**src/rtl/wb_buffer_pkg.sv**
```systemverilog
// wb_buffer_pkg: shared FSM encoding and default sizing for the write-back buffer
// Ports: none (package only)
package wb_buffer_pkg;
   localparam int DEF_DEPTH  = 4;
   localparam int DEF_ADDR_W = 16;
   localparam int DEF_DATA_W = 32;
   typedef enum logic [1:0] {IDLE, DRAIN, READ, RESP} state_t;
endpackage

```
**src/rtl/wb_match.sv**
```systemverilog
// wb_match: combinational lookup returning hit and the youngest matching entry index
// Ports: tags_i/valid_i entry word-tags and valids, head_i oldest index,
//        tag_i lookup word-tag, hit_o any match, idx_o youngest matching index
module wb_match
   import wb_buffer_pkg::*;
#(
   parameter int DEPTH = DEF_DEPTH,
   parameter int TW = DEF_ADDR_W - 2,
   localparam int LW = $clog2(DEPTH)
) (
   input  logic [DEPTH-1:0][TW-1:0] tags_i,
   input  logic [DEPTH-1:0]         valid_i,
   input  logic [LW-1:0]            head_i,
   input  logic [TW-1:0]            tag_i,
   output logic                     hit_o,
   output logic [LW-1:0]            idx_o
);
   // Walk from head (oldest) towards tail so the last hit is the youngest.
   always_comb begin
      hit_o = 1'b0;
      idx_o = head_i;
      for (int k = 0; k < DEPTH; k++) begin
         if (valid_i[head_i + LW'(k)] && tags_i[head_i + LW'(k)] == tag_i) begin
            hit_o = 1'b1;
            idx_o = head_i + LW'(k);
         end
      end
   end
endmodule

```
**src/rtl/wb_buffer.sv**
```systemverilog
// wb_buffer: write-back buffer with coalescing, read hit forwarding and miss fills
// Ports: clk, rst (async active-low); wr_en/wr_addr/wr_data write-back in;
//        rd_req/rd_addr fill request, rd_data/rd_valid fill response;
//        full/empty/err status; mem_we/mem_re/mem_addr/mem_wdata/mem_rdata/mem_ack memory side
module wb_buffer
   import wb_buffer_pkg::*;
#(
   parameter int DEPTH  = DEF_DEPTH,
   parameter int ADDR_W = DEF_ADDR_W,
   parameter int DATA_W = DEF_DATA_W
) (
   input  logic              clk,
   input  logic              rst,
   input  logic              wr_en,
   input  logic [ADDR_W-1:0] wr_addr,
   input  logic [DATA_W-1:0] wr_data,
   input  logic              rd_req,
   input  logic [ADDR_W-1:0] rd_addr,
   output logic [DATA_W-1:0] rd_data,
   output logic              rd_valid,
   output logic              full,
   output logic              empty,
   output logic              err,
   output logic              mem_we,
   output logic              mem_re,
   output logic [ADDR_W-1:0] mem_addr,
   output logic [DATA_W-1:0] mem_wdata,
   input  logic [DATA_W-1:0] mem_rdata,
   input  logic              mem_ack
);
   localparam int LW = $clog2(DEPTH);
   localparam int TW = ADDR_W - 2;
   state_t                      state_q;
   logic [DEPTH-1:0][TW-1:0]     tag_q;
   logic [DEPTH-1:0][DATA_W-1:0] data_q;
   logic [DEPTH-1:0]             vld_q, wvld;
   logic [LW-1:0]                head_q, tail_q, widx, ridx;
   logic [LW:0]                  cnt_q, cnt_d;
   logic [TW-1:0]                rtag_q, wtag, rtag;
   logic [ADDR_W-1:0]            mem_addr_q;
   logic [DATA_W-1:0]            mem_wdata_q, rd_data_q, hit_data, head_wdata;
   logic err_q, pend_q, mem_we_q, mem_re_q, rd_valid_q;
   logic whit, rhit, coal, enq, drop, pop, rd_acc, fwd, rd_hit, rd_miss;
   logic unused_lsb;
   assign unused_lsb = ^{wr_addr[1:0], rd_addr[1:0]};
   assign wtag = wr_addr[ADDR_W-1:2];
   assign rtag = rd_addr[ADDR_W-1:2];
   // The head being drained is on the memory bus and must not change under it.
   assign wvld = vld_q & ~((state_q == DRAIN) ? (DEPTH'(1) << head_q) : '0);
   wb_match #(.DEPTH(DEPTH), .TW(TW)) u_wmatch (
      .tags_i(tag_q), .valid_i(wvld), .head_i(head_q), .tag_i(wtag), .hit_o(whit), .idx_o(widx)
   );
   wb_match #(.DEPTH(DEPTH), .TW(TW)) u_rmatch (
      .tags_i(tag_q), .valid_i(vld_q), .head_i(head_q), .tag_i(rtag), .hit_o(rhit), .idx_o(ridx)
   );
   assign full  = cnt_q == (LW+1)'(DEPTH);
   assign empty = cnt_q == '0;
   assign coal  = wr_en && whit;
   assign enq   = wr_en && !whit && !full;
   assign drop  = wr_en && !whit && full;
   assign pop   = state_q == DRAIN && mem_ack;
   assign cnt_d = cnt_q + (LW+1)'(enq) - (LW+1)'(pop);
   assign rd_acc  = rd_req && !pend_q && state_q != READ;
   assign fwd     = (coal || enq) && wtag == rtag;
   assign rd_hit  = rd_acc && (fwd || rhit);
   assign rd_miss = rd_acc && !fwd && !rhit;
   assign hit_data = fwd ? wr_data : data_q[ridx];
   // A coalesce into the head on the edge that starts its drain must reach memory.
   assign head_wdata = (coal && widx == head_q) ? wr_data : data_q[head_q];
   always_ff @(posedge clk or negedge rst) begin
      if (!rst) begin
         state_q     <= IDLE;
         tag_q       <= '0;
         data_q      <= '0;
         vld_q       <= '0;
         head_q      <= '0;
         tail_q      <= '0;
         cnt_q       <= '0;
         err_q       <= 1'b0;
         pend_q      <= 1'b0;
         rtag_q      <= '0;
         mem_we_q    <= 1'b0;
         mem_re_q    <= 1'b0;
         mem_addr_q  <= '0;
         mem_wdata_q <= '0;
         rd_valid_q  <= 1'b0;
         rd_data_q   <= '0;
      end else begin
         if (coal) data_q[widx] <= wr_data;
         if (enq) begin
            tag_q[tail_q]  <= wtag;
            data_q[tail_q] <= wr_data;
            vld_q[tail_q]  <= 1'b1;
            tail_q         <= tail_q + 1'b1;
         end
         if (pop) begin
            vld_q[head_q] <= 1'b0;
            head_q        <= head_q + 1'b1;
         end
         cnt_q <= cnt_d;
         if (drop) err_q <= 1'b1;
         if (rd_miss) begin
            pend_q <= 1'b1;
            rtag_q <= rtag;
         end
         rd_valid_q <= rd_hit;
         if (rd_hit) rd_data_q <= hit_data;
         case (state_q)
            IDLE:
               if (pend_q) begin
                  state_q    <= READ;
                  pend_q     <= 1'b0;
                  mem_re_q   <= 1'b1;
                  mem_addr_q <= {rtag_q, 2'b00};
               end else if (!empty) begin
                  state_q     <= DRAIN;
                  mem_we_q    <= 1'b1;
                  mem_addr_q  <= {tag_q[head_q], 2'b00};
                  mem_wdata_q <= head_wdata;
               end
            DRAIN:
               if (mem_ack) begin
                  state_q  <= IDLE;
                  mem_we_q <= 1'b0;
               end
            READ:
               if (mem_ack) begin
                  state_q    <= RESP;
                  mem_re_q   <= 1'b0;
                  rd_valid_q <= 1'b1;
                  rd_data_q  <= mem_rdata;
               end
            RESP: state_q <= IDLE;
         endcase
      end
   end
   assign err       = err_q;
   assign mem_we    = mem_we_q;
   assign mem_re    = mem_re_q;
   assign mem_addr  = mem_addr_q;
   assign mem_wdata = mem_wdata_q;
   assign rd_valid  = rd_valid_q;
   assign rd_data   = rd_data_q;
endmodule

```
**config.mk**
```make
export PLATFORM = ihp-sg13g2
export DESIGN_NAME = wb_buffer
export DESIGN_NICKNAME = d
export VERILOG_FILES = /design/src/rtl/wb_buffer_pkg.sv /design/src/rtl/wb_match.sv /design/src/rtl/wb_buffer.sv
export SDC_FILE = /design/constraint.sdc
export NUM_CORES = 1
export LEC_CHECK = 0
export ABC_AREA = 1
export BUFFER_PORTS_ARGS = -buffer_cell sg13g2_buf_2
export CAP_MARGIN = 40
export CORE_UTILIZATION = 66
export DETAILED_ROUTE_END_ITERATION = 7
export PLACE_DENSITY = 0.9
export SLEW_MARGIN = 25
export SYNTH_ARGS = -nofsm -noshare
export SYNTH_HDL_FRONTEND = slang
export SYNTH_HIERARCHICAL = 1
export SYNTH_SLANG_ARGS = --single-unit
```
**constraint.sdc**
```tcl
create_clock -name clk -period 4.8 [get_ports clk]
set_input_delay 1.2 -clock clk [delete_from_list [all_inputs] [get_ports clk]]
set_output_delay 1.2 -clock clk [all_outputs]
set_load 0.1 [all_outputs]
```
==> impl_metrics.yaml, run 1 <==
floorplanning:
  die-area_mm2: 0.0748
  die_x_um: 274
  start_util: 0.673
  core_area_mm2: 0.0558
  fp-row-count: 62
  ioPinCount: 187
  die_y_um: 274
  taps: 0
power_and_ir_drop:
  leakage_nw: 1180
  swShare: 0.431
  ir_worst_vdd_v: 0.0108
  report.power.total_mw: 14.8
  clockPowerShare: 0.141
  intPower_mw: 8.41
  powerDensity_mw_per_mm2: 359
  p_seq_frac: 0.377
  switching_power_mw: 6.39
  combPwrFrac: 0.481
grt:
  grt_start_max_net_pins: 9
  grt_pass1_wl_um: 143000
  grt-ovfl-total: 0
  antenna_found_initial: 0
  grt_use_total: 0.160
  grt_pass1_vias: 20800
hold_path:
  hold_depth: 1
  hold_class: "flop to flop"
timing:
  timing.final.crit_period_ns: 4.03
  drv_slew: 0
  whs_ns: 0.287
  finalHoldViolCount: 0
  fin_crit_sh: 0.840
  worstMarginPinSlew_ns: 0.529
  fin_ws_ns: 0.769
  finClkSkew_ns: 0.0202
  drv_fanout: 0
  setup_tns_ns: 0
  setup_viol: 0
  slew_headroom: 0.789
  rsz0062_at_grt: "false"
  fmax_mhz: 248
logic_synthesis:
  yosysMostFrequentCell: "nand2_1"
  ys_ff_latch: 294
  ys_top_cells_by_area: "dfrbpq_1, nand2_1, o21ai_1, nand3_1, inv_1"
  ys_warn_count: 5
  synth.avg_cell_area_um2: 12.4
  ys.flop_type: "dfrbpq_1"
  synthCells: 3038
  yosys.cell_types.count: 30
  synth_commonest_cells: "nand2_1, dfrbpq_1, o21ai_1, inv_1, nand3_1"
  synth-seq-area-share: 0.384
  synth_top_area_frac: 0.384
  synth_area_mm2: 0.0375
  synth_top_area_cell: "dfrbpq_1"
finish:
  fill_cells: 2522
  fin_area_mm2: 0.0413
  area_growth_pct: 9.97
  regArea_mm2: 0.0144
  diodes: 0
  multi_input_area_mm2: 0.0195
  drive_above_1_share: 0.129
  nets: 3469
route:
  via_count: 22800
  wl_metal3_um: 36700
  wl_per_cell_um: 27.8
  avgViaCountPerCell: 6.77
  drtAntennaViolNets: 0
  wl_metal2_um: 44500
  dr.pass1.iters: 6
  drt_wl_total_um: 93600
  top_layer: "Metal5"
  drtIter0Drc: 2337
  drc: 0
  wl_metal4_um: 12200
worst_setup_path:
  worst_r2r_path_depth: 30
  end_kind: "flop"
  crit_required_ns: 4.99
  cp_max_fo: 8
  r2r_slack_ns: 0.77
  start_kind: "flop"
  cpPeakStageDelay_ns: 0.34
  crit_path_frequent_cell: "buf_1"
  critPathSlowestCell: "xnor2_1"
  crit_arrival_ns: 4.22
  path_class: "flop to flop"
placed_design:
  post_dp_cell_area_mm2: 0.0392
  portBuffers: 180
  dp.final_hpwl_um: 73800
  gp_congestion: 0.541
  dp_slack_ns: 0.890
clocking:
  cts_setup_buffers: 0
  clk_pin_slew_ns: 0.03
  clockBufferDepth: 3
  clockRootBuffer: "buf_8"
  cts_resized: 0
  cts_tree: "done"
  clock_sinks: 294
  holdBufCountCts: 0
  htreeDepth: 3
  cts_buffers: 46
  insertion_delay_ns: 0.32
job:
  maxCapViolCount: 0
status:
  status: "finished, final reports clean"
==> power groups by stage <==
| stage | sequential, mW | clock, mW | combinational [mW] |
|---|---|---|---|
| 2_1_floorplan | 6.39 | 0 | 4.40 |
| 3_3_place_gp | 5.53 | 0 | 6.61 |
| 3_5_place_dp | 5.57 | 0 | 6.90 |
| 4_1_cts | 5.57 | 2.08 | 6.98 |
| 5_1_grt | 5.67 | 2.16 | 7.73 |
| 6_report | 5.59 | 2.09 | 7.12 |
==> layout make-up <==
class	instances	share of cell area
multi-input cells	2274	0.473
clock inverters	2	0.000264
flip-flops and latches	294	0.349
clock buffers	49	0.0491
inverters	275	0.0367
repair buffers	475	0.0917
tie cells	2	0.000352
==> cell usage in the layout, fill, tap and decap left out, drive strengths merged, types with 18 or more instances in the layout <==
cell type,synthesis,routed
nand2,1130,1130
buf,194,524
dfrbpq,294,294
o21ai,279,279
inv,275,277
nand3,229,229
nor2,209,209
a21oi,152,152
a22oi,132,132
xnor2,45,45
nor2b,41,41
a21o,18,18
==> metrics by stage <==
step,std cells,utilization
2_1_floorplan,3039,-
3_3_place_gp,3320,0.703
3_5_place_dp,3320,0.703
4_1_cts,3371,0.740
5_1_grt,3371,0.740
6_report,3371,0.740
==> per-layer routing <==
| metal | track usage | vias to the layer above |
|---|---|---|
| Metal5 | 0 | - |
| Metal4 | 0.0230 | 35 |
| Metal3 | 0.222 | 1776 |
| Metal2 | 0.415 | 10300 |
| Metal1 | - | 10700 |
==> path summary, 6_finish.rpt <==
path                            from           end
max                        head_q[0]   rd_data[13]
min                              err           err
max reg2reg                head_q[0]   rd_data[13]
min reg2reg                      err           err
max in group asynchronous        rst      tag_q[4]
min in group asynchronous        rst  mem_wdata[5]
==> cells by family (layout without fill, tap and decap cells) <==
kind of cell | Yosys count | in the layout | synth area share
simple gates | 1641 | 1641 | 0.352
compound gates | 583 | 583 | 0.149
buf+inv | 469 | 801 | 0.0959
flops | 294 | 294 | 0.384
xor+xnor | 50 | 50 | 0.0193
other cells | 1 | 2 | 0.000193
==> flip-flops by register name (all words and copies together), names as in the netlist <==
name and count:
data_q 128, tag_q 56, mem_wdata 32, rd_data 32, mem_addr 14, rtag_q 14
vld_q 4, cnt_q 3, head_q 2, state_q 2, tail_q 2, err 1
mem_re 1, mem_we 1, pend_q 1, rd_valid 1
==> worst max-delay path: cells and delay by family, from the launching register on <==
| kind | cells | cell delay (ns) |
|---|---|---|
| DFF | 1 | 0.24 |
| xor gates and xnor gates | 1 | 0.34 |
| AOI/OAI and AO/OA | 3 | 0.32 |
| and+or+nand+nor | 16 | 1.11 |
| buffers and inverters | 10 | 1.91 |
No activity file was read; power rests on OpenSTA's default activity.
==> run 2, diff against run 1 <==
CORE_UTILIZATION = 55   (was 66)
PLACE_DENSITY = 0.79   (was 0.9)
clock period = 3.5 ns   (was 4.8 ns; I/O delays follow)
==> impl_metrics.yaml, run 2 (synthesized netlist as in run 1, its figures left out) <==
route:
  drt_wl_total_um: 93000
  wl_per_cell_um: 27.3
  dr.pass1.iters: 5
  avgViaCountPerCell: 6.52
  drc: 0
  drtIter0Drc: 1921
  via_count: 22300
  drtAntennaViolNets: 0
job:
  maxCapViolCount: 0
clocking:
  cts_tree: "done"
  htreeDepth: 3
  holdBufCountCts: 0
  insertion_delay_ns: 0.32
  clockRootBuffer: "buf_8"
  clk_pin_slew_ns: 0.03
  clockBufferDepth: 3
  clock_sinks: 294
  cts_buffers: 46
floorplanning:
  ioPinCount: 187
  taps: 0
  fp-row-count: 68
  core_area_mm2: 0.0670
  start_util: 0.560
  die_y_um: 296
  die-area_mm2: 0.0878
  die_x_um: 296
timing:
  setup_viol: 0
  fmax_mhz: 311
  slew_headroom: 0.803
  setup_tns_ns: 0
  whs_ns: 0.284
  worstMarginPinSlew_ns: 0.494
  fin_crit_sh: 0.919
  rsz0062_at_grt: "false"
  timing.final.crit_period_ns: 3.22
  drv_fanout: 0
  finalHoldViolCount: 0
  finClkSkew_ns: 0.0197
  drv_slew: 0
  fin_ws_ns: 0.282
placed_design:
  dp.final_hpwl_um: 75100
  portBuffers: 180
  dp_slack_ns: 0.143
  gp_congestion: 0.541
worst_setup_path:
  start_kind: "flop"
  r2r_start: "head_q[1]"
  critPathLaunch: "head_q[1]"
  reg2reg_to: "rd_data[14]"
  cp_max_fo: 8
  worst_r2r_path_depth: 23
  crit_required_ns: 3.70
  crit_arrival_ns: 3.42
  path_class: "flop to flop"
  end_kind: "flop"
  r2r_slack_ns: 0.28
  timing.critical_path.to: "rd_data[14]"
finish:
  largest-register: "data_q"
  area_growth_pct: 11.4
  multi_input_area_mm2: 0.0195
  diodes: 0
  regArea_mm2: 0.0144
  largest_reg_flops: 128
  reg_top3: "data_q (128), tag_q (56)"
  fill_cells: 3603
  drive_above_1_share: 0.143
  final_common_cell: "nand2_1"
  nets: 3511
  final_cell_mix: "nand2_1, dfrbpq_1, buf_1, o21ai_1, inv_1"
power_and_ir_drop:
  ir_worst_vdd_v: 0.0122
  leakage_nw: 1810
  report.power.total_mw: 20.4
  powerDensity_mw_per_mm2: 487
hold_path:
  hold_class: "flop to flop"
grt:
  antenna_found_initial: 0
  grt_use_total: 0.135
  grt-ovfl-total: 0
  grt_pass1_vias: 20700
  grt_start_max_net_pins: 9
  grt_pass1_wl_um: 142000
status:
  status: "finished, final reports clean"
[run 2: cell count changes in the layout (fill, tap and decap cells not counted)]
cell / change
buf_4: +4
buf_2: +37
inv_1: -3
dfrbpq_1: -1
inv_2: +2
buf_8: +8
dfrbpq_2: +1
buf_1: -7
[run 2: worst max-delay path: stages (launching register included)]
cell	delay, ns
dfrbpq_1	0.23
buf_2	0.20
buf_1	0.12
xor2_1	0.25
buf_2	0.21
buf_1	0.16
nand2_1	0.10
nand3_1	0.06
nand3_1	0.12
nor2_1	0.08
nand2_1	0.09
nor2_2	0.11
nor2_1	0.09
xnor2_1	0.21
buf_2	0.20
buf_1	0.18
buf_1	0.18
a21oi_1	0.10
a22oi_1	0.14
nand2_2	0.08
nand2_2	0.04
nor2_2	0.03
nor2b_1	0.06
nand2_1	0.05
[run 2: timing repair]
item / 4_1_cts / 5_1_grt
hold endpoints to repair: 0 / 0
resized for setup: 0 / 5
setup endpoints to repair: 0 / 79
setup buffers: 0 / 4
[run 2: worst min path at each step]
stage	startpoint	to	slack (ns)	cells past startpoint
final	err	err	0.28	1
after global routing	err	err	0.30	1
after CTS	err	err	0.29	1
after detailed placement	err	err	0.28	1
after global placement	err	err	0.27	1
after floorplan	rtag_q[13]	rtag_q[13]	0.27	2
[run 2: final cells by class]
class,count,area share
multi-input combinational,2274,0.467
sequential,294,0.344
timing repair buffer,517,0.103
clock buffer,49,0.0485
inverter,275,0.0362
tie,2,0.000347
clock inverter,1,0.000174
[run 2: power by group]
part	internal [mW]	total (mW)	switching, mW
logic	3.07	9.89	6.81
clock network	1.84	2.86	1.02
registers	6.77	7.62	0.848
total	11.7	20.4	8.68
[run 2: metal layers]
| metal | GRT usage | wire (um) |
|---|---|---|
| Metal5 | 0 | 110 |
| Metal4 | 0.0160 | 9420 |
| Metal3 | 0.195 | 37700 |
| Metal2 | 0.346 | 45800 |
[run 2: stage by stage]
step / instance area (um2) / cells / utilization
floorplan: 37500 / 3039 / -
global placement: 39700 / 3358 / 0.593
CTS: 41800 / 3408 / 0.623
global route: 41800 / 3412 / 0.624
finish: 41800 / 3412 / 0.624
detailed placement: 39700 / 3358 / 0.593
==> run 3, diff against run 2 <==
ABC_AREA = 0   (was 1)
CORE_UTILIZATION = 50   (was 55)
PLACE_DENSITY = 0.74   (was 0.79)
==> impl_metrics.yaml, run 3 <==
timing:
  finalHoldViolCount: 0
  slew_headroom: 0.795
  rsz0062_at_grt: "false"
  fin_crit_sh: 0.925
  drv_fanout: 0
  timing.final.crit_period_ns: 3.24
  whs_ns: 0.306
  fmax_mhz: 309
  finClkSkew_ns: 0.0180
  setup_tns_ns: 0
  drv_slew: 0
  setup_viol: 0
  worstMarginPinSlew_ns: 0.514
logic_synthesis:
  ys_top_cells_by_area: "dfrbpq_1, mux4_1, mux2_1, xnor2_1, a21oi_1"
  yosysMostFrequentCell: "mux2_1"
  yosys.cell_types.count: 37
  synth_top_area_cell: "dfrbpq_1"
  synthCells: 1660
  synth-seq-area-share: 0.411
  synth_area_mm2: 0.0350
  ys_warn_count: 5
  synth_commonest_cells: "mux2_1, dfrbpq_1, mux4_1, a21oi_1, xnor2_1"
  ys_ff_latch: 294
  synth.avg_cell_area_um2: 21.1
  synth_top_area_frac: 0.411
  ys.flop_type: "dfrbpq_1"
floorplanning:
  die_y_um: 300
  die_x_um: 300
  die-area_mm2: 0.0898
  fp-row-count: 69
  taps: 0
  ioPinCount: 187
  core_area_mm2: 0.0689
  start_util: 0.508
finish:
  multi_input_area_mm2: 0.0185
  drive_above_1_share: 0.149
  largest_reg_flops: 128
  final_cell_mix: "mux2_1, dfrbpq_1, buf_1, buf_2, mux4_1"
  regArea_mm2: 0.0144
  area_growth_pct: 12.3
  largest-register: "data_q"
  diodes: 0
  nets: 2135
  reg_top3: "data_q (128), tag_q (56)"
  final_common_cell: "mux2_1"
  fill_cells: 3463
route:
  via_count: 14900
  wl_metal4_um: 3150
  drtIter0Drc: 1106
  wl_per_cell_um: 38.3
  drc: 0
  avgViaCountPerCell: 7.31
  drt_wl_total_um: 77900
  dr.pass1.iters: 5
  drtAntennaViolNets: 0
  wl_metal2_um: 39500
  wl_metal3_um: 35200
worst_setup_path:
  worst_r2r_path_depth: 17
  crit_required_ns: 3.70
  reg2reg_to: "data_q[97]"
  crit_arrival_ns: 3.43
  cp_max_fo: 8
  start_kind: "flop"
  end_kind: "flop"
  path_class: "flop to flop"
  r2r_start: "head_q[0]"
  r2r_slack_ns: 0.26
clocking:
  clock_sinks: 294
  clockBufferDepth: 3
  clockRootBuffer: "buf_8"
  insertion_delay_ns: 0.33
  htreeDepth: 3
  cts_buffers: 46
  cts_tree: "done"
  clk_pin_slew_ns: 0.03
hold_path:
  hold_path.startpoint: "mem_wdata[21]"
  holdPathEnd: "mem_wdata[21]"
  hold_class: "flop to flop"
  hold_depth: 2
placed_design:
  portBuffers: 180
  dp.final_hpwl_um: 60500
  gp_congestion: 0.536
grt:
  grt_use_total: 0.112
  antenna_found_initial: 0
  grt_start_max_net_pins: 9
  grt-ovfl-total: 0
  grt_pass1_vias: 15500
  grt_pass1_wl_um: 117000
job:
  maxCapViolCount: 0
power_and_ir_drop:
  ir_worst_vdd_v: 0.00544
  powerDensity_mw_per_mm2: 543
  leakage_nw: 2140
status:
  status: "finished, final reports clean"
==> run 3: cell types whose count changed after synthesis, sizes merged, moves of 51 or more <==
cell	before	now
nand2	1130	25
mux2	0	299
o21ai	279	65
inv	275	65
nand3	229	22
nor2	209	62
mux4	0	144
xnor2	45	114
a22oi	132	73
buf	194	143
==> run 3: timing repair <==
action / in CTS / in global routing
hold buffers: 0 / 0
endpoints found under the setup margin: 0 / 27
setup buffers: 0 / 2
gates resized for setup: 0 / 0
==> run 3: how the worst max path moves through the flow <==
stage             endpoint  slack, ns   startpoint
6_report        data_q[97]       0.26    head_q[0]
5_1_grt        data_q[104]      0.008    head_q[0]
4_1_cts        data_q[127]       0.16    head_q[0]
3_5_place_dp   data_q[106]       0.18    head_q[0]
3_3_place_gp   data_q[107]       0.23    head_q[0]
2_1_floorplan  rd_data[10]       0.56  rd_addr[14]
==> run 3: area by class of cell <==
class | count | share of cell area
Timing Repair Buffer | 468 | 0.102
Multi-Input combinational cell | 1157 | 0.470
Sequential cell | 294 | 0.367
Clock buffer | 49 | 0.0516
Tie cell | 2 | 0.000369
Clock inverter | 2 | 0.000277
Inverter | 65 | 0.00900
==> run 3: routing by layer <==
metal | GRT usage | vias to the layer above | part of all wire
Metal1 | - | 7303 | -
Metal2 | 0.274 | 7126 | 0.51
Metal3 | 0.179 | 458 | 0.45
Metal4 | 0.00309 | 10 | 0.040
Metal5 | 0.000422 | - | 0.0013
==> run 3: metrics by stage <==
step / cells / utilization / power, mW / setup WS [ns] / instance area [um2]
after floorplan: 1661 / - / 16.0 / 0.561 / 35000
final: 2037 / 0.571 / 21.3 / 0.262 / 39300
after CTS: 2035 / 0.570 / 21.3 / 0.157 / 39300
after global placement: 1984 / 0.541 / 18.1 / 0.230 / 37200
after global routing: 2037 / 0.571 / 22.3 / 0.00837 / 39300
after detailed placement: 1984 / 0.541 / 18.3 / 0.182 / 37200
==> run 3: where the power goes <==
group          total (mW)  switching, mW  internal [mW]
clock network        2.87           1.02           1.84
logic                10.6           5.63           4.98
registers            7.85          0.950           6.90
==> run 3: logic make-up after synthesis <==
group,synth area share
buffers and inverters,0.0609
muxes,0.312
AOI/OAI and AO/OA,0.0791
and+or+nand+nor,0.0801
other,0.000207
xor gates and xnor gates,0.0564
DFF,0.411
==> run 3: critical path, cell delays in order, from the launching register on <==
cell and delay (ns):
dfrbpq_1 0.29, buf_2 0.21, buf_2 0.16, buf_1 0.23, buf_1 0.24, mux4_1 0.18
xnor2_1 0.12, nand4_1 0.10, nor3_1 0.07, nor3_1 0.09, nand2_1 0.19, nand2b_1 0.17
a21oi_2 0.10, buf_1 0.15, nand3_1 0.16, o21ai_1 0.09, buf_1 0.31, mux2_1 0.24
